This design was run with a modified .lib file in place of the original IHP SG13G2 PDK's. Gate delays, capacitances and power were changed (see the excerpt below), so these are not the results of the original IHP SG13G2. The PDK's .lef, .gds and wire RC files are unchanged.

$ cat config.mk
export PLATFORM = ihp-sg13g2
export DESIGN_NAME = fixp_normalizer
export DESIGN_NICKNAME = d
export VERILOG_FILES = /design/src/rtl/fixp_normalizer.sv
export SDC_FILE = /design/constraint.sdc
export NUM_CORES = 1
export LEC_CHECK = 0
export BUFFER_PORTS_ARGS = -buffer_cell sg13g2_buf_2
export CAP_MARGIN = 40
export CORE_MARGIN = 20
export CORE_UTILIZATION = 25
export CTS_BUF_LIST = sg13g2_buf_2 sg13g2_buf_4 sg13g2_buf_8
export CTS_CLUSTER_DIAMETER = 40
export DETAILED_ROUTE_END_ITERATION = 8
export GPL_ROUTABILITY_DRIVEN = 1
export LIB_FILES = /design/modified/sg13g2_stdcell_typ_1p20V_25C.lib
export PLACE_DENSITY = 0.46
export SLEW_MARGIN = 30
export SYNTH_ARGS = -nofsm -noshare
export SYNTH_HDL_FRONTEND = slang
export SYNTH_SLANG_ARGS = --single-unit
$ cat constraint.sdc
create_clock -name clk -period 2.2 [get_ports clk]
set_input_delay 0.33 -clock clk [delete_from_list [all_inputs] [get_ports clk]]
set_output_delay 0.33 -clock clk [all_outputs]
set_load 0.03 [all_outputs]
$ cat src/rtl/fixp_normalizer.sv
// Normalizes an unsigned fixed-point magnitude with a precomputed leading-zero count into an IEEE-754 binary64 value.
// Optional macro FIXP_NORM_RNE_EN selects round-to-nearest-even; otherwise the mantissa is truncated.
module fixp_normalizer #(
    parameter int FIXP_WIDTH = 192,
    parameter int LZC_WIDTH  = 8,
    parameter int FRAC_BITS  = 96
) (
    input  logic                              clk,
    input  logic                              rst,
    input  logic                              in_tvalid,
    output logic                              in_tready,
    input  logic [FIXP_WIDTH+LZC_WIDTH:0]     in_tdata,
    output logic                              out_tvalid,
    input  logic                              out_tready,
    output logic [63:0]                       out_tdata,
    output logic                              lzc_err
);

    if (FIXP_WIDTH < 54 || FRAC_BITS > 1022 || (FIXP_WIDTH - 1 - FRAC_BITS) > 1022) begin : g_bad_format
        $error("fixp_normalizer: fixed-point format cannot be represented in binary64");
    end
    if ((2 ** LZC_WIDTH) < FIXP_WIDTH) begin : g_bad_lzc_width
        $error("fixp_normalizer: LZC_WIDTH too narrow for FIXP_WIDTH");
    end

    localparam logic [11:0] EXP_OFFSET = 12'(1023 + FIXP_WIDTH - 1 - FRAC_BITS);

    logic                  advance;

    logic                  s1_valid;
    logic [FIXP_WIDTH-1:0] s1_fixp;
    logic [LZC_WIDTH-1:0]  s1_lzc;
    logic                  s1_find;

    logic [52:0]           norm_top;
    logic                  lzc_bad;
    logic                  s1_zero;
    logic [11:0]           s1_exp;

    logic                  s2_valid;
    logic [51:0]           s2_mant;
    logic                  s2_zero;
    logic [11:0]           s2_exp;

    logic                  round_up;
    logic [52:0]           mant_sum;
    logic [10:0]           exp_final;
    logic [63:0]           packed_result;

    assign advance   = out_tready | ~out_tvalid;
    assign in_tready = advance;

    // Only the leading one and the 52 mantissa bits survive truncation; rounding also needs guard and sticky.
`ifdef FIXP_NORM_RNE_EN
    logic [FIXP_WIDTH-1:0] norm;
    logic                  norm_guard;
    logic                  norm_sticky;
    logic                  s2_guard;
    logic                  s2_sticky;

    assign norm        = s1_fixp << s1_lzc;
    assign norm_top    = norm[FIXP_WIDTH-1 -: 53];
    assign norm_guard  = norm[FIXP_WIDTH-54];
    assign norm_sticky = |(norm << 54);
`else
    assign norm_top = 53'((s1_fixp << s1_lzc) >> (FIXP_WIDTH - 53));
`endif

    // An out-of-range lzc shifts everything out, so a missing leading one covers both inconsistency cases.
    assign lzc_bad = s1_find & ~norm_top[52];
    assign s1_zero = ~s1_find | ~norm_top[52];
    assign s1_exp  = EXP_OFFSET - 12'(s1_lzc);

    always_comb begin
        round_up = 1'b0;
`ifdef FIXP_NORM_RNE_EN
        round_up = s2_guard & (s2_sticky | s2_mant[0]);
`endif
        mant_sum      = {1'b0, s2_mant} + {52'd0, round_up};
        exp_final     = 11'(s2_exp + {11'd0, mant_sum[52]});
        packed_result = 64'd0;
        if (!s2_zero) begin
            packed_result = {1'b0, exp_final, mant_sum[51:0]};
        end
    end

    always_ff @(posedge clk) begin
        if (rst) begin
            s1_valid   <= 1'b0;
            s2_valid   <= 1'b0;
            out_tvalid <= 1'b0;
            out_tdata  <= 64'd0;
            lzc_err    <= 1'b0;
        end else if (advance) begin
            s1_valid   <= in_tvalid;
            s2_valid   <= s1_valid;
            out_tvalid <= s2_valid;
            out_tdata  <= packed_result;
            if (s1_valid && lzc_bad) begin
                lzc_err <= 1'b1;
            end
        end
    end

    always_ff @(posedge clk) begin
        if (advance) begin
            s1_fixp <= in_tdata[FIXP_WIDTH+LZC_WIDTH:LZC_WIDTH+1];
            s1_lzc  <= in_tdata[LZC_WIDTH:1];
            s1_find <= in_tdata[0];
            s2_mant <= norm_top[51:0];
            s2_zero <= s1_zero;
            s2_exp  <= s1_exp;
`ifdef FIXP_NORM_RNE_EN
            s2_guard  <= norm_guard;
            s2_sticky <= norm_sticky;
`endif
        end
    end

endmodule

$ cat ihp-sg13g2_excerpts/config.mk
# Some lines of ihp-sg13g2/config.mk
# A value set with ?= is a default, which the design's own settings replace.
export DONT_USE_CELLS += \
sg13g2_lgcp_1 \
sg13g2_sighold \
sg13g2_slgcp_1 \
sg13g2_dfrbp_2
export IO_PLACER_V ?= Metal2
export IO_PLACER_H ?= Metal3
export MIN_ROUTING_LAYER    ?= Metal2
export MAX_ROUTING_LAYER    ?= Metal5
$ cat ihp-sg13g2_excerpts/tech.lef
# Some lines of ihp-sg13g2/lef/sg13g2_tech.lef
LAYER Metal2
  TYPE ROUTING ;
  DIRECTION VERTICAL ;
  PITCH 0.48 ;
  WIDTH 0.20 ;
END Metal2
LAYER Metal3
  TYPE ROUTING ;
  DIRECTION HORIZONTAL ;
  PITCH 0.42 ;
  WIDTH 0.20 ;
END Metal3
LAYER Metal4
  TYPE ROUTING ;
  DIRECTION VERTICAL ;
  PITCH 0.48 ;
  WIDTH 0.20 ;
END Metal4
LAYER Metal5
  TYPE ROUTING ;
  DIRECTION HORIZONTAL ;
  PITCH 0.42 ;
  WIDTH 0.20 ;
END Metal5
# Some lines of ihp-sg13g2/lef/sg13g2_stdcell.lef
SITE CoreSite
  CLASS CORE ;
  SIZE 0.48 BY 3.78 ;
END CoreSite
$ cat ihp-sg13g2_excerpts/setRC.tcl
# Some lines of ihp-sg13g2/setRC.tcl
# kohm/um and pF/um, for estimates until the routed wires are extracted.
set_layer_rc -layer Metal2 -resistance 2.53519E-03 -capacitance 1.69121E-04
set_layer_rc -layer Metal3 -resistance 1.54329E-03 -capacitance 1.82832E-04
set_layer_rc -layer Metal4 -resistance 6.31424E-04 -capacitance 1.66454E-04
set_layer_rc -layer Metal5 -resistance 6.84051E-04 -capacitance 8.57431E-05
set_wire_rc -signal -resistance 2.07259E-03 -capacitance 1.73072E-04
set_wire_rc -clock -resistance 2.48603E-03 -capacitance 1.44812E-04
$ cat ihp-sg13g2_excerpts/modified/cells.lib
/* Modified .lib (not the original IHP SG13G2 values) */
/* Excerpt of the modified library that the flow read. It holds, for a selection of cell families,
   the type with the most total area after synthesis of the first run. Some cells of the worst setup
   path after layout of the first run are included. Delay tables are given for some arcs of that
   path, cut to the rows and columns near its slews and loads. Where several tables fit an arc's
   edges, the slowest sets its delay; tables that set no delay on this path are left out. The other
   tables are samples, cut to their first index points. Everything else is left out. */
/* /design/modified/sg13g2_stdcell_typ_1p20V_25C.lib (modified) */
library (sg13g2_stdcell_typ_1p20V_25C) {
  delay_model : table_lookup;
  capacitive_load_unit (1,pf);
  leakage_power_unit : "1pW";
  time_unit : "1ns";
  voltage_unit : "1V";
  nom_voltage : 1.2;
  power_lut_template (POWER_7x7ds1) {
    variable_1 : input_transition_time;
    variable_2 : total_output_net_capacitance;
  }
  lu_table_template (TIMING_DELAY_7x7ds1) {
    variable_1 : input_net_transition;
    variable_2 : total_output_net_capacitance;
  }
  power_lut_template (passive_POWER_7x1ds1) {
    variable_1 : input_transition_time;
  }
  cell (sg13g2_a22oi_1) {
    area : 10.8486;
    cell_leakage_power : 190.245;
    pin (Y) {
      direction : "output";
      function : "!((A1*A2)+(B1*B2))";
      timing () {
        related_pin : "B1";
        timing_sense : negative_unate;
        timing_type : combinational;
        when : "(A1 * !A2)";
        cell_fall (TIMING_DELAY_7x7ds1) {
          index_1 ("0.174, 0.3294, 0.6408");
          index_2 ("0.001, 0.0234");
          values ( \
            "0.0936695, 0.233573", \
            "0.118265, 0.293602", \
            "0.149852, 0.387056" \
          );
        }
      }
    }
    pin (A1) {
      direction : "input";
      capacitance : 0.00360019;
    }
    pin (A2) {
      direction : "input";
      capacitance : 0.003591;
    }
    pin (B1) {
      direction : "input";
      capacitance : 0.00352393;
    }
    pin (B2) {
      direction : "input";
      capacitance : 0.00349785;
    }
  }
  cell (sg13g2_and2_1) {
    area : 9.072;
    cell_leakage_power : 169.26;
    pin (X) {
      direction : "output";
      function : "(A*B)";
      timing () {
        related_pin : "A";
        timing_sense : positive_unate;
        timing_type : combinational;
        cell_rise (TIMING_DELAY_7x7ds1) {
          index_1 ("0.0186, 0.0966");
          index_2 ("0.001, 0.0234");
          values ( \
            "0.0603307, 0.122925", \
            "0.0896234, 0.153103" \
          );
        }
      }
    }
    pin (A) {
      direction : "input";
      capacitance : 0.00284767;
    }
    pin (B) {
      direction : "input";
      capacitance : 0.00284045;
    }
  }
  cell (sg13g2_buf_1) {
    area : 7.2576;
    cell_leakage_power : 190.848;
    pin (X) {
      direction : "output";
      function : "A";
      timing () {
        related_pin : "A";
        timing_sense : positive_unate;
        timing_type : combinational;
        cell_rise (TIMING_DELAY_7x7ds1) {
          index_1 ("0.0186, 0.0966, 0.174");
          index_2 ("0.001, 0.0234");
          values ( \
            "0.0387667, 0.0899457", \
            "0.06472, 0.116398", \
            "0.0809546, 0.133208" \
          );
        }
      }
      internal_power () {
        related_pin : "A";
        rise_power (POWER_7x7ds1) {
          index_1 ("0.0186, 0.0966, 0.174");
          index_2 ("0.001, 0.0234, 0.039");
          values ( \
            "0.0116574, 0.0124938, 0.0124723", \
            "0.0111038, 0.0117894, 0.0119461", \
            "0.0111813, 0.0116842, 0.0117018" \
          );
        }
      }
    }
    pin (A) {
      direction : "input";
      capacitance : 0.00226339;
    }
  }
  cell (sg13g2_dfrbpq_1) {
    area : 48.9888;
    cell_leakage_power : 525.831;
    pin (Q) {
      direction : "output";
      function : "IQ";
    }
    pin (CLK) {
      direction : "input";
      capacitance : 0.00282507;
      internal_power () {
        rise_power (passive_POWER_7x1ds1) {
          index_1 ("0.0186, 0.0966, 0.174");
          values ( \
            "0.0124829, 0.0120464, 0.0120762" \
          );
        }
      }
    }
    pin (D) {
      direction : "input";
      capacitance : 0.00144801;
    }
    pin (RESET_B) {
      direction : "input";
      capacitance : 0.00518839;
    }
    ff (IQ,IQN) {
      clear : "RESET_B'";
      clocked_on : "CLK";
      next_state : "D";
    }
  }
  cell (sg13g2_dfrbpq_2) {
    area : 50.8032;
    pin (Q) {
      direction : "output";
      function : "IQ";
      timing () {
        related_pin : "CLK";
        timing_sense : non_unate;
        timing_type : rising_edge;
        cell_rise (TIMING_DELAY_7x7ds1) {
          index_1 ("0.0186, 0.0966, 0.174");
          index_2 ("0.001, 0.0468, 0.078");
          values ( \
            "0.184227, 0.26317, 0.311084", \
            "0.225531, 0.304464, 0.352342", \
            "0.253787, 0.332702, 0.380535" \
          );
        }
      }
    }
    pin (CLK) {
      direction : "input";
      capacitance : 0.00283464;
    }
    pin (D) {
      direction : "input";
      capacitance : 0.00145175;
    }
    pin (RESET_B) {
      direction : "input";
      capacitance : 0.00523333;
    }
    ff (IQ,IQN) {
      clear : "RESET_B'";
      clocked_on : "CLK";
      next_state : "D";
    }
  }
  cell (sg13g2_inv_1) {
    area : 5.4432;
    cell_leakage_power : 93.2447;
    pin (Y) {
      direction : "output";
      function : "!(A)";
      timing () {
        related_pin : "A";
        timing_sense : negative_unate;
        timing_type : combinational;
        cell_rise (TIMING_DELAY_7x7ds1) {
          index_1 ("0.0186, 0.0966");
          index_2 ("0.001, 0.0234");
          values ( \
            "0.0172743, 0.0713134", \
            "0.0334601, 0.106998" \
          );
        }
      }
    }
    pin (A) {
      direction : "input";
      capacitance : 0.0026954;
    }
  }
  cell (sg13g2_mux2_1) {
    area : 18.144;
    cell_leakage_power : 403.996;
    pin (X) {
      direction : "output";
      function : "(!S*A0)+(S*A1)";
      timing () {
        related_pin : "A0";
        timing_sense : positive_unate;
        timing_type : combinational;
        cell_fall (TIMING_DELAY_7x7ds1) {
          index_1 ("0.0186, 0.0966");
          index_2 ("0.001, 0.0234, 0.039");
          values ( \
            "0.119538, 0.211088, 0.257184", \
            "0.158403, 0.251294, 0.297621" \
          );
        }
      }
      internal_power () {
        related_pin : "S";
        rise_power (POWER_7x7ds1) {
          index_1 ("0.0186, 0.0966, 0.174");
          index_2 ("0.001, 0.0234");
          values ( \
            "0.0135244, 0.0140915", \
            "0.0133883, 0.0139266", \
            "0.0133418, 0.0137746" \
          );
        }
      }
    }
    pin (A0) {
      direction : "input";
      capacitance : 0.00294738;
    }
    pin (A1) {
      direction : "input";
      capacitance : 0.00305769;
    }
    pin (S) {
      direction : "input";
      capacitance : 0.00535333;
    }
  }
  cell (sg13g2_nand2_1) {
    area : 7.2576;
    cell_leakage_power : 77.1833;
    pin (Y) {
      direction : "output";
      function : "!(A*B)";
      timing () {
        related_pin : "B";
        timing_sense : negative_unate;
        timing_type : combinational;
        cell_rise (TIMING_DELAY_7x7ds1) {
          index_1 ("0.0186, 0.0966");
          index_2 ("0.001, 0.0234");
          values ( \
            "0.022772, 0.0776038", \
            "0.0449235, 0.114787" \
          );
        }
      }
    }
    pin (A) {
      direction : "input";
      capacitance : 0.00294365;
    }
    pin (B) {
      direction : "input";
      capacitance : 0.00303768;
    }
  }
  cell (sg13g2_nor2_1) {
    area : 7.2576;
    cell_leakage_power : 72.9727;
    pin (Y) {
      direction : "output";
      function : "!(A+B)";
      timing () {
        related_pin : "A";
        timing_sense : negative_unate;
        timing_type : combinational;
        cell_rise (TIMING_DELAY_7x7ds1) {
          index_1 ("0.0186, 0.0966");
          index_2 ("0.001, 0.0234, 0.039");
          values ( \
            "0.0511764, 0.210959, 0.320489", \
            "0.0800449, 0.248929, 0.358828" \
          );
        }
      }
    }
    pin (A) {
      direction : "input";
      capacitance : 0.00340556;
    }
    pin (B) {
      direction : "input";
      capacitance : 0.00326935;
    }
  }
  cell (sg13g2_o21ai_1) {
    area : 9.072;
    cell_leakage_power : 141.837;
    pin (Y) {
      direction : "output";
      function : "!((A1+A2)*B1)";
      timing () {
        related_pin : "A1";
        timing_sense : negative_unate;
        timing_type : combinational;
        cell_rise (TIMING_DELAY_7x7ds1) {
          index_1 ("0.0186, 0.0966, 0.174");
          index_2 ("0.001, 0.0234");
          values ( \
            "0.0521364, 0.174429", \
            "0.0743717, 0.199705", \
            "0.0888295, 0.221337" \
          );
        }
      }
    }
    pin (A1) {
      direction : "input";
      capacitance : 0.00293325;
    }
    pin (A2) {
      direction : "input";
      capacitance : 0.00290632;
    }
    pin (B1) {
      direction : "input";
      capacitance : 0.00279238;
    }
  }
  cell (sg13g2_or2_1) {
    area : 9.072;
    cell_leakage_power : 172.343;
    pin (X) {
      direction : "output";
      function : "(A+B)";
      timing () {
        related_pin : "A";
        timing_sense : positive_unate;
        timing_type : combinational;
        cell_rise (TIMING_DELAY_7x7ds1) {
          index_1 ("0.0186, 0.0966");
          index_2 ("0.001, 0.0234, 0.039");
          values ( \
            "0.0603124, 0.130905, 0.177378", \
            "0.100078, 0.17123, 0.21776" \
          );
        }
      }
    }
    pin (A) {
      direction : "input";
      capacitance : 0.00202437;
    }
    pin (B) {
      direction : "input";
      capacitance : 0.00188364;
    }
  }
  cell (sg13g2_tiehi) {
    area : 7.2576;
    cell_leakage_power : 79.5506;
    pin (L_HI) {
      direction : "output";
      function : "1";
    }
  }
  cell (sg13g2_xnor2_1) {
    area : 14.5152;
    cell_leakage_power : 165.552;
    pin (Y) {
      direction : "output";
      function : "!(A^B)";
      timing () {
        related_pin : "A";
        timing_sense : non_unate;
        timing_type : combinational;
        cell_rise (TIMING_DELAY_7x7ds1) {
          index_1 ("0.0186, 0.0966");
          index_2 ("0.001, 0.0234");
          values ( \
            "0.0500444, 0.171502", \
            "0.0753828, 0.201096" \
          );
        }
      }
    }
    pin (A) {
      direction : "input";
      capacitance : 0.00489096;
    }
    pin (B) {
      direction : "input";
      capacitance : 0.00442683;
    }
  }
}
Results with the modified .lib:
# Word level (Yosys, flattened, before mapping)
# Index checks and enable logic that the tools add are counted.
# op_classes
n_div,0
add_sub_neg,1
n_reduce_logical,2
multipliers,0
muxes,1
bitwise,6
order_cmp,0
n_eq_ne,0
shift,1
# op_table
cell,count
$shl A192 B8 Y192,1
$mux W63,1
$sub A11 B8 Y11 const A,1
$not A1 Y1,3
$or A1 B1 Y1,2
$reduce_and A2 Y1,1
$and A1 B1 Y1,1
$logic_and A1 B1 Y1,1
# totals
ram_bits,0
latchBits,0
ff_bits,333
in_bits,205
romBits,0
n_memories,0
out_inout_bits,67

# Longest topological paths before layout
# Gate-level depths: netlist of the first run.
# logic_depth
ltp_word,5
mapped_depth,14
depth_no_buf,7

# Least setup slack after synthesis of the first run
# Ideal clock, no wire load.
# synth_timing
path_type,reg-to-reg
from,register s1_lzc[0]
to,register lzc_err
path_slack_ns,0.477
required_ns,2.064
arrival_ns,1.587
period_less_slack_ns,1.723
path_buffers,5
stages_incl_launch_ff,12
path_cell_list,dfrbpq_1 buf_16 buf_16 buf_8 buf_4 mux4_1 mux2_1 buf_2 mux4_1 a221oi_1 nand3_1 o21ai_1
# synth_via
elab_chain_len,5
# synth_lines
element,line,rtl
start: declaration,32,logic [LZC_WIDTH-1:0] s1_lzc;
start signal: assignment,108,s1_lzc <= in_tdata[LZC_WIDTH:1];
$shl A192 B8 Y192,66,assign norm_top = 53'((s1_fixp << s1_lzc) >> (FIXP_WIDTH - 53));
$not A1 Y1,70,assign lzc_bad = s1_find & ~norm_top[52];
$and A1 B1 Y1,70,
$logic_and A1 B1 Y1,99,if (s1_valid && lzc_bad) begin
$reduce_and A2 Y1 (no line),--,
end signal: assignment,93,lzc_err <= 1'b0;
end signal: assignment,100,lzc_err <= 1'b1;
end: declaration,16,output logic lzc_err
# No other way between the ends.
# A chain may end at the register's enable or synchronous reset.

# Worst setup path in the final report of the first run
# layout_timing
from,register s1_lzc[0]
to,register s2_mant[5]
# layout_via
elab_chain_len,1
# layout_lines
element,line,rtl
$shl A192 B8 Y192,66,
end signal: assignment,110,s2_mant <= norm_top[51:0];
end: declaration,41,logic [51:0] s2_mant;
# No other way between the ends.

# Cells and area after synthesis of the first run, for the excerpt's cell types
# synth_cell_usage
cell_type,count,total_area_um2
dfrbpq_1,330,16166.3
mux2_1,638,11575.9
buf_1,343,2489.4
a22oi_1,199,2158.9
nand2_1,191,1386.2
nor2_1,166,1204.8
o21ai_1,76,689.5
inv_1,62,337.5
and2_1,36,326.6
or2_1,17,154.2
xnor2_1,5,72.6
tiehi,1,7.3
other types (28),963,18437.9
all cells,3027,55006.9

# Cell delays on the worst setup path of the routed design of the first run
# Extracted parasitics: loads include the wires, and delays are computed at the effective capacitance, not at the whole load.
# layout_path_start
path_type,reg-to-reg
launch_clk_at_ns,0.2998
# layout_path_arcs
cell_type,arc,edge_in_out,input_wire_delay_ns,input_transition_ns,load_cap_pF,arc_delay_ns
dfrbpq_2,CLK to Q,rise to rise,0.0000,0.0175,0.0242,0.2234
buf_1,A to X,rise to rise,0.0003,0.0669,0.0092,0.0738
buf_8,A to X,rise to rise,0.0001,0.0369,0.0234,0.0573
buf_8,A to X,rise to rise,0.0004,0.0198,0.0590,0.0614
buf_2,A to X,rise to rise,0.0009,0.0320,0.0455,0.1019
mux4_1,S0 to X,rise to fall,0.0002,0.0789,0.0157,0.3422
mux2_2,A0 to X,fall to fall,0.0002,0.0961,0.0198,0.2293
mux2_1,A0 to X,fall to fall,0.0005,0.0748,0.0142,0.2021
nand2_1,B to Y,fall to rise,0.0003,0.0833,0.0044,0.0513
nand4_1,A to Y,rise to fall,0.0000,0.0370,0.0242,0.2149
buf_8,A to X,fall to fall,0.0006,0.2476,0.0224,0.1170
a221oi_1,B1 to Y,fall to rise,0.0005,0.0262,0.0131,0.2394
a22oi_1,B1 to Y,rise to fall,0.0002,0.2588,0.0027,0.1192
# layout_capture
arrival_ns,2.3372
required_ns,2.3532
path_slack_ns,0.0160

Results with the modified .lib:
==> key figures, run 1 <==
Placed design
  • Placed cell areas: 0.0632 mm2
  • I/O Buffers: 270
  • Post-Place Cells: 4035
  • Routability Congestion: about 0.65
  • DP Wirelength: around 170000 um

Floorplanning
  • Ports: 272
  • Die H: just over 500 um
  • Core ar.: between 0.2 and 0.25 mm2
  • Die Width: 509 um
  • Die area: 0.259 mm2
  • Well Taps: 0
  • Initial Utilization: roughly a quarter
  • # rows: between 100 and 150

Yosys
  • Synth top area share: 29.4%
  • Cell with the most instances after synthesis: mux2_1
  • Register area share after synthesis: between 20% and 30%
  • Yosys warning count: 1
  • Synthesized area: 0.0550 mm2
  • Number of distinct library cells after synthesis: 40
  • Synth cell count leaders: 638 x mux2_1, 343 x buf_1, 330 x dfrbpq_1, 265 x mux4_1, 199 x a22oi_1
  • Yosys top cell by area: dfrbpq_1
  • Mean post-synth cell area: 18.2 um2
  • Synth Register Bits: 330
  • Top_reg_cell synth: dfrbpq_1
  • Cells after Synth: between 3k and 4k
  • Synth area leaders: dfrbpq_1 29%, mux2_1 21%, mux4_1 18%, buf_1 4.5%, a22oi_1 3.9%

Min path
  • Hold Path Sink: s1_lzc[6]
  • Hold path start: in_tdata[7]
  • Hold/Removal Path Class: in2reg
  • Worst Hold Path Cells: 3

Route
  • Routed Antenna Nets: 0
  • Via count: a little under 30k
  • Drt pass-1 iters: 6
  • Routed wire length: 205000 um
  • WL per Instance: between 40 and 50 um
  • Vias per inst: 6.82
  • Drt drc: 0
  • Number of DRC violations after detailed-routing iteration 0: between 2k and 2.5k

STA
  • Fin Setup TNS: 0 ps
  • RSZ-0062 raised after global routing: yes
  • Relative slew slack: 81.0%
  • Pins over their fanout limit: 1
  • Final period utilization: 99.3%
  • Hold Vio Cnt, Final: 0
  • Crit path time final: ~2200 ps
  • Final setup vio count: 0
  • Slew Limit Fails: 0
  • Highest clock rate: approximately 460 MHz
  • Worst-margin pin slew: roughly 480 ps
  • Clock skew: ~28 ps
  • Hold Slack: 173 ps

Critical path
  • Worst setup path class: reg2reg
  • Worst R2R Path Depth: 12
  • Critical path required time: around 2400 ps
  • Worst Setup SP: s1_lzc[0]
  • Worst Path Arrival: 2340 ps
  • Reg2reg end: s2_mant[5]
  • Crit path max fanout: 7
  • Setup crit end kind: flip-flop
  • R2R Setup Slk: between 15 and 20 ps
  • Worst Setup Start Kind: flip-flop
  • Reg2reg start: s1_lzc[0]

Pwr
  • Int Power: around 0.024 W
  • Combinational power share: ~29%
  • Power consumption: approximately 0.030 W
  • Maximum vdd drop: 0.0212 V
  • Register share of total power: around a third
  • Switching Fraction: just over 20%
  • P per Cell Area: 436 mW/mm2
  • Clock power share: between 30 and 40%
  • Leak: 13400 nW
  • Sw Pwr: 0.00619 W

Cells and area
  • Area grow syn2layout: 25.1%
  • Diodes inserted: 0
  • Finished Layout Cells: ~4.4k
  • Final instance area: 0.0688 mm2
  • Number of fill cells: between 10k and 15k
  • Share of cells above drive strength 1: 20.5%
  • Nets: ~4.5k
  • Area of the multi-input gates: roughly 0.034 mm2
  • Register area: between 0.015 and 0.02 mm2

CTS
  • H-Tree Depth: 4
  • Clock transition at path regs: roughly 20 ps
  • Clock root buffer: buf_8
  • Maximum clock insertion buffer count: 3
  • CTS Buf Count: about 110
  • CTS tree: done
  • Worst-Skew Late Latency: between 300 and 400 ps
  • CTS Sinks: 330

Global routing
  • Largest net degree at the start of global routing: 17
  • GR Util All Layers: 9.92%
  • GRT Residual Overflow: 0
  • Via count of the first global-routing pass: 30.2k
  • Initial antenna violation count: 2
  • First-pass GRT wire length: 277000 um

Status
  • Violated checks: fanout limit
  • Status: finished with violations

Run
  • Max cap viols: 0
==> worst max-delay path: stages, from the launching register on <==
cell	delay, ps
dfrbpq_2	220
buf_1	70
buf_8	60
buf_8	60
buf_2	100
mux4_1	340
mux2_2	230
mux2_1	200
nand2_1	50
nand4_1	210
buf_8	120
a221oi_1	240
a22oi_1	120
==> final cells by class <==
cell class | instances | area share [%]
clock buffer | 129 | 4.42
clock inverter | 53 | 0.601
inverter | 65 | 0.535
multi-input combinational | 2116 | 48.8
sequential | 330 | 23.5
tie | 331 | 3.49
timing repair buffer | 1331 | 18.6
==> per-layer routing <==
| metal | global-route usage [%] | wire [um] | vias up |
|---|---|---|---|
| Metal1 | - | - | 14100 |
| Metal4 | 1.42 | 16100 | 124 |
| Metal3 | 16.8 | 94500 | 1398 |
| Metal5 | 0.194 | 2060 | - |
| Metal2 | 21.7 | 92700 | 14100 |
==> per-stage QoR <==
stage / setup slack, ps / utilization (%)
finish: 16.0 / 31.6
global route: -88.4 / 31.6
CTS: -27.3 / 30.8
detailed placement: -254 / 29.0
global placement: -102 / 29.0
floorplan: 477 / -
==> cells in the final DEF (no fill, tap or decap), types with 36 or more instances in the layout <==
cell,count
nand2_1,188
buf_4,108
and2_1,36
buf_2,428
mux4_1,265
buf_8,205
a22oi_1,199
a21oi_1,117
buf_1,710
inv_1,79
nand3_1,73
o21ai_1,76
tiehi,330
nor2_1,161
nor3_1,64
mux2_1,577
mux2_2,68
dfrbpq_1,328
a221oi_1,79
==> sequential cells by signal (all words and copies together) (netlist names) <==
name / cells
s2_zero: 1
s1_valid: 1
s1_fixp: 192
out_tvalid: 1
s2_valid: 1
s1_find: 1
lzc_err: 1
s1_lzc: 8
s2_exp: 10
s2_mant: 52
out_tdata: 62
==> logic make-up (layout without fill, tap and decap cells) <==
family                    Yosys count  count (layout)  share of synthesized area (%)
muxes                             910             910                           39.7
and+or+nand+nor                   699             699                           11.0
buffers and inverters             579            1578                           9.90
AOI/OAI and AO/OA                 502             502                           9.88
DFF                               330             330                           29.4
xor gates and xnor gates            5               5                          0.132
other                               2             331                         0.0264
==> power by group through the flow <==
stage / Combinational, W / Sequential (W) / Clock [W]
CTS: 0.00804 / 0.0101 / 0.0113
global route: 0.00899 / 0.0101 / 0.0117
detailed placement: 0.00794 / 0.0101 / 0
floorplan: 0.00513 / 0.00987 / 0
finish: 0.00868 / 0.0100 / 0.0113
global placement: 0.00794 / 0.0101 / 0
==> worst max-delay path by stage <==
stage	end	slack (ps)
finish	s2_mant[5]	20
global route	s2_mant[26]	-90
CTS	s2_mant[26]	-30
detailed placement	s2_mant[26]	-250
global placement	s2_mant[33]	-100
floorplan	lzc_err	480
==> repair_timing <==
item / CTS / global route
setup endpoints to repair: 26 / 49
pin swaps: 16 / 66
resized for setup: 37 / 149
endpoints found under the hold margin: 0 / 0
setup buffers: 20 / 121
cloned: 0 / 0
hold buffers: 0 / 0
Note: power is estimated with default switching activity, not from simulation.
==> run 2: changes to the inputs <==
Settings changed: GPL_TIMING_DRIVEN set to 0.
Clock period 2.2 ns to 2.7 ns, I/O delays scaled along.
Results with the modified .lib:
==> run 2 against run 1 <==
Against the previous run: the flow finishes with violations (fanout limit, setup timing); via count rose by 9.6%; wire length rose by 31%; register-to-register slack got worse by 96 ps; clock power fell by 24%; first-iteration DRC count rose by 76%; combinational power fell by 15%; critical path type unchanged; largest cell class unchanged; largest power group unchanged; highest routed layer unchanged.
==> key figures, run 2 (synthesis results as in run 1) <==
STA
  • RSZ-0062 raised after global routing: yes
  • Relative slew slack: 74.0% (-7.0 points)
  • Final period utilization: 103% (+3.7 points)
  • Fin Setup TNS: -252 ps (-252 ps)
  • Clock skew: 29.5 ps (+1.96 ps)
  • Slew Limit Fails: 0 (unchanged)
  • Hold Vio Cnt, Final: 0 (unchanged)
  • PnR worst setup slack: -79.8 ps (-95.8 ps)
  • Worst-margin pin slew: 651 ps (+176 ps)
  • Pins over their fanout limit: 1 (unchanged)
  • Highest clock rate: 360 MHz (-21%)
  • Crit path time final: 2780 ps (+596 ps)
  • Final setup vio count: 7 (+7)

Critical path
  • Crit-path cells: buf_4 > inv_4 > buf_4 > buf_4 > buf_8 > buf_4 > buf_4 > buf_4 > buf_4 > buf_8 > buf_4 > buf_8 > mux2_2 > a221oi_1 > nand2_1 > a221oi_1 > a22oi_1
  • Most used cell, CP: buf_4
  • Worst path slowest cell: a221oi_1
  • Setup crit end kind: flip-flop
  • CP peak stage delay: 310 ps (-30 ps)
  • CP Buf/Inv Count: 12 (+7)
  • Worst Setup Start Kind: flip-flop
  • Top delay family on crit path: buffers and inverters
  • Worst Path Arrival: 2930 ps (+590 ps)
  • Worst setup path class: reg2reg
  • Crit path max fanout: 8 (+1)
  • Critical path required time: 2850 ps (+500 ps)

Cells and area
  • Largest register FFs: 192 (unchanged)
  • Top Registers: s1_fixp (192), out_tdata (62), s2_mant (52)
  • Area grow syn2layout: 23.1%
  • Commonest non-fill, non-tap cell in the layout: mux2_1
  • Final core occ: 31.1% (-0.51 points)
  • Diodes inserted: 0 (unchanged)
  • Most frequent cells in the layout: 617 x mux2_1, 523 x buf_1, 392 x buf_2
  • Largest Register: s1_fixp
  • Number of fill cells: 14.4k (-0.59%)
  • Nets: 4292 (-4.3%)
  • Share of cells above drive strength 1: 20.0% (-0.45 points)

Global routing
  • First-pass GRT wire length: 343000 um (+24%)
  • Initial antenna violation count: 1 (-1)
  • Via count of the first global-routing pass: 31.2k (+3.4%)
  • GRT Residual Overflow: 0 (unchanged)
  • Largest net degree at the start of global routing: 17 (unchanged)
  • GR Util All Layers: 13.0% (+3.1 points)

Floorplanning
  • Core ar.: 0.218 mm2 (unchanged)
  • Die area: 0.259 mm2 (unchanged)
  • Ports: 272 (unchanged)
  • Well Taps: 0 (unchanged)
  • Initial Utilization: 25.3% (unchanged)
  • Die Width: 509 um (unchanged)
  • Die H: 509 um (unchanged)
  • # rows: 123 (unchanged)

CTS
  • CTS tree: done
  • CTS Sinks: 330 (unchanged)
  • Maximum clock insertion buffer count: 3 (unchanged)
  • H-Tree Depth: 4 (unchanged)
  • Clock transition at path regs: 20 ps (about the same)
  • Worst-Skew Late Latency: 330 ps (about the same)
  • Clock root buffer: buf_8
  • CTS Buf Count: 101 (-4.7%)

Pwr
  • Leak: 13500 nW (+0.82%)
  • P per Cell Area: 353 mW/mm2 (-19%)
  • Maximum vdd drop: 0.00839 V (-60%)
  • Power consumption: 0.0239 W (-20%)

Status
  • Violated checks: fanout limit, setup timing
  • Status: finished with violations

Route
  • Via count: 32.6k (+9.6%)
  • Vias per inst: 7.85 (+15%)
  • Drt drc: 0 (unchanged)
  • WL Metal2: 99600 um (+7.4%)
  • Routed wl Metal4: 41900 um (+160%)
  • Routed length on Metal3: 114000 um (+21%)
  • WL per Instance: 64.8 um (+37%)
  • Drt pass-1 iters: 5 (-1)
  • Routed Antenna Nets: 0 (unchanged)
  • Routed wire length: 269000 um (+31%)
  • Number of DRC violations after detailed-routing iteration 0: 4338 (+76%)

Placed design
  • I/O Buffers: 269 (-0.37%)
  • DP Wirelength: 225000 um (+30%)
  • DP Worst Slack: -2540 ps (-2290 ps)
  • Routability Congestion: 0.773 (+19%)

Run
  • Max cap viols: 0 (unchanged)

Min path
  • Hold/Removal Path Class: in2reg
[run 2: cell types whose count changed in the layout (fill, tap and decap cells not counted), sizes merged]
cell  change
buf     -198
inv       -9
[run 2: path summary, 6_finish.rpt]
kind / from / endpoint / slack, ps / cells past startpoint
setup / recovery: s1_lzc[1] / s2_mant[44] / -80 / 17
hold / removal: in_tdata[6] / s1_lzc[5] / 230 / 3
setup reg to reg: s1_lzc[1] / s2_mant[44] / -80 / 17
hold reg to reg: s2_exp[7] / s2_exp[7] / 290 / 2
[run 2: layout make-up]
class	instances	area [um2]	area share, %
tie cells	331	2400	3.55
clock inverters	44	316	0.466
flip-flops and latches	330	16200	23.9
plain buffers	514	5330	7.86
multi-input cells	2116	33600	49.6
clock buffers	120	2830	4.18
repair buffers	628	6730	9.94
inverters	65	367	0.541
[run 2: what timing repair did]
action / in CTS / in global routing
pin swaps: 55 / 41
resized for setup: 289 / 75
hold buffers: 0 / 0
endpoints found under the setup margin: 68 / 36
setup buffers: 60 / 27
[run 2: metal layers]
| layer | GRT usage (%) | part of all wire, % | up-vias |
|---|---|---|---|
| Metal5 | 1.54 | 4.8 | - |
| Metal4 | 4.71 | 16 | 781 |
| Metal3 | 20.8 | 43 | 3082 |
| Metal2 | 25.6 | 37 | 15000 |
| Metal1 | - | - | 13700 |
[run 2: where the power goes]
group / switching (W) / total [W] / internal [W]
Combinational: 0.00347 / 0.00737 / 0.00390
Sequential: 0.0000848 / 0.00799 / 0.00791
Clock: 0.00183 / 0.00856 / 0.00672
[run 2: stage by stage]
step                      hold slack [ps]  cell area (um2)  cells
after floorplan                       268            57400   3356
after global placement                278            59800   3625
after detailed placement              281            61800   3898
after CTS                             160            66900   4121
after global routing                  166            67700   4148
final                                 232            67700   4148
[run 2: worst register-to-register path, stage by stage (launching register included)]
cell	delay, ps
dfrbpq_1	180
buf_4	90
inv_4	80
buf_4	110
buf_4	130
buf_8	80
buf_4	130
buf_4	140
buf_4	150
buf_4	140
buf_8	100
buf_4	120
buf_8	100
mux2_2	270
a221oi_1	320
nand2_1	90
a221oi_1	240
a22oi_1	140
==> run 3: changes to the inputs <==
Settings changed: TNS_END_PERCENT set to 10.
Clock period 2.7 ns to 3.45 ns, I/O delays scaled along.
Results with the modified .lib:
==> run 3 against run 2 <==
Against the previous run: the flow still finishes with violations (fanout limit, setup timing); die area is the same; count of clock-buffer cells in the layout is the same; cell count shrank 1.7%; hold slack gained 56 ps; combinational power shrank 27%; clock skew is essentially flat; register-to-register slack is essentially flat; via count shrank 1.4%.
==> key figures, run 3 (synthesis results as in run 1) <==
Status
  • Status: finished with violations
  • Violated checks: fanout limit, setup timing

Floorplanning
  • Ports: 272 (unchanged)
  • # rows: 123 (unchanged)
  • Initial Utilization: 25.3% (unchanged)
  • Die Width: 509 um (unchanged)
  • Die H: 509 um (unchanged)
  • Well Taps: 0 (unchanged)
  • Die area: 0.259 mm2 (unchanged)
  • Core ar.: 0.218 mm2 (unchanged)

Route
  • Routed length on Metal3: 114000 um (-0.21%)
  • Via count: 32.1k (-1.4%)
  • Drt drc: 0 (unchanged)
  • Routed wire length: 268000 um (-0.38%)
  • Number of DRC violations after detailed-routing iteration 0: 4142 (-4.5%)
  • Routed wl Metal4: 41900 um (about the same)
  • WL per Instance: 65.7 um (+1.3%)
  • WL Metal2: 98800 um (-0.76%)
  • Routed Antenna Nets: 0 (unchanged)
  • Vias per inst: 7.87 (+0.26%)
  • Drt pass-1 iters: 7 (+2)

STA
  • Hold Slack: 288 ps (+56.3 ps)
  • PnR worst setup slack: -89.4 ps (-9.56 ps)
  • Pins over their fanout limit: 1 (unchanged)
  • RSZ-0062 raised after global routing: yes
  • Final setup vio count: 7 (unchanged)
  • Slew Limit Fails: 0 (unchanged)
  • Relative slew slack: 69.7% (-4.3 points)
  • Crit path time final: 3540 ps (+760 ps)
  • Clock skew: 30.0 ps (+0.452 ps)
  • Worst-margin pin slew: 760 ps (+109 ps)
  • Hold Vio Cnt, Final: 0 (unchanged)
  • Highest clock rate: 283 MHz (-21%)
  • Final period utilization: 103% (-0.37 points)

Run
  • Max cap viols: 0 (unchanged)

Critical path
  • Crit path max fanout: 8 (unchanged)
  • Worst setup path class: reg2reg
  • Worst Path Arrival: 3690 ps (+760 ps)
  • Setup crit end kind: flip-flop
  • Critical path required time: 3600 ps (+750 ps)
  • Worst R2R Path Depth: 12 (-5)
  • Worst Setup Start Kind: flip-flop

Global routing
  • GRT Residual Overflow: 0 (unchanged)
  • GR Util All Layers: 13.0% (-0.021 points)
  • Largest net degree at the start of global routing: 17 (unchanged)
  • Initial antenna violation count: 1 (unchanged)
  • First-pass GRT wire length: 342000 um (-0.27%)
  • Via count of the first global-routing pass: 31.0k (-0.64%)

CTS
  • Clock transition at path regs: 20 ps (about the same)
  • H-Tree Depth: 4 (unchanged)
  • CTS Buf Count: 101 (unchanged)
  • Maximum clock insertion buffer count: 3 (unchanged)
  • CTS tree: done
  • CTS Sinks: 330 (unchanged)
  • CTS Hold Bufs: 0 (unchanged)
  • Worst-Skew Late Latency: 330 ps (about the same)
  • Clock root buffer: buf_8

Cells and area
  • Share of cells above drive strength 1: 17.0% (-3.0 points)
  • Largest register FFs: 192 (unchanged)
  • Final instance area: 0.0654 mm2 (-3.4%)
  • Most frequent cells in the layout: 637 x mux2_1, 551 x buf_1, 401 x buf_2
  • Top Registers: s1_fixp (192), out_tdata (62), s2_mant (52)
  • Diodes inserted: 0 (unchanged)
  • Nets: 4223 (-1.6%)
  • Area grow syn2layout: 18.9%
  • Largest Register: s1_fixp
  • Commonest non-fill, non-tap cell in the layout: mux2_1
  • Final core occ: 30.0% (-1.1 points)
  • Number of fill cells: 14.6k (+0.81%)

Pwr
  • Leak: 13600 nW (+0.73%)
  • Maximum vdd drop: 0.00656 V (-22%)
  • P per Cell Area: 280 mW/mm2 (-21%)
  • Power consumption: 0.0183 W (-23%)

Placed design
  • Placed cell areas: 0.0618 mm2 (unchanged)
  • I/O Buffers: 269 (unchanged)
  • DP Wirelength: 225000 um (unchanged)
  • Routability Congestion: 0.773 (unchanged)
  • DP Worst Slack: -1790 ps (+750 ps)

Min path
  • Worst Hold Path Cells: 2 (-1)
  • Hold/Removal Path Class: reg2reg
-- run 3: changes by cell type in the layout (fill, tap and decap cells not counted), sizes merged --
cell,previous run,this run
buf,1262,1193
-- run 3: metrics by stage --
step	setup TNS (ps)	instances
after global placement	0	3625
after global routing	-80.3	4079
after CTS	-48.1	4074
final	-261	4079
after detailed placement	-59340	3898
after floorplan	0	3356
-- run 3: what timing repair did --
action,4_1_cts,5_1_grt
endpoints found under the setup margin,56,36
gates resized for setup,67,25
pin swaps,15,8
setup buffers,12,5
-- run 3: metal layers --
| metal | GRT usage [%] | up-vias | share of wire (%) |
|---|---|---|---|
| Metal1 | - | 13500 | - |
| Metal2 | 25.4 | 14800 | 37 |
| Metal3 | 20.7 | 2989 | 43 |
| Metal4 | 4.88 | 732 | 16 |
| Metal5 | 1.67 | - | 4.8 |
-- run 3: final cells by class --
class	instances	area, um2	area share (%)
Buffer	514	5080	7.77
Tie cell	331	2400	3.67
Clock buffer	120	2830	4.33
Timing Repair Buffer	559	4830	7.39
Multi-Input combinational cell	2116	33400	51.1
Clock inverter	44	316	0.483
Inverter	65	367	0.560
Sequential cell	330	16200	24.7
-- run 3: worst paths after layout --
check	from	to	slack, ps
max	s1_lzc[0]	s2_mant[19]	-90
min	s2_exp[0]	s2_exp[0]	290
max reg2reg	s1_lzc[0]	s2_mant[19]	-90
min reg2reg	s2_exp[0]	s2_exp[0]	290
-- run 3: report_power, final --
group,total (W),internal [W],switching [W]
sequential,0.00626,0.00619,0.0000663
combinational,0.00537,0.00270,0.00267
clock,0.00671,0.00526,0.00144
-- run 3: critical path, stage by stage, from the launching register on --
cell and delay (ps):
dfrbpq_1 230, buf_16 80, buf_4 140, buf_16 80, buf_1 220, buf_8 130
buf_1 370, mux4_1 490, mux2_1 260, mux4_1 360, a221oi_1 640, a21o_1 320
a22oi_1 70
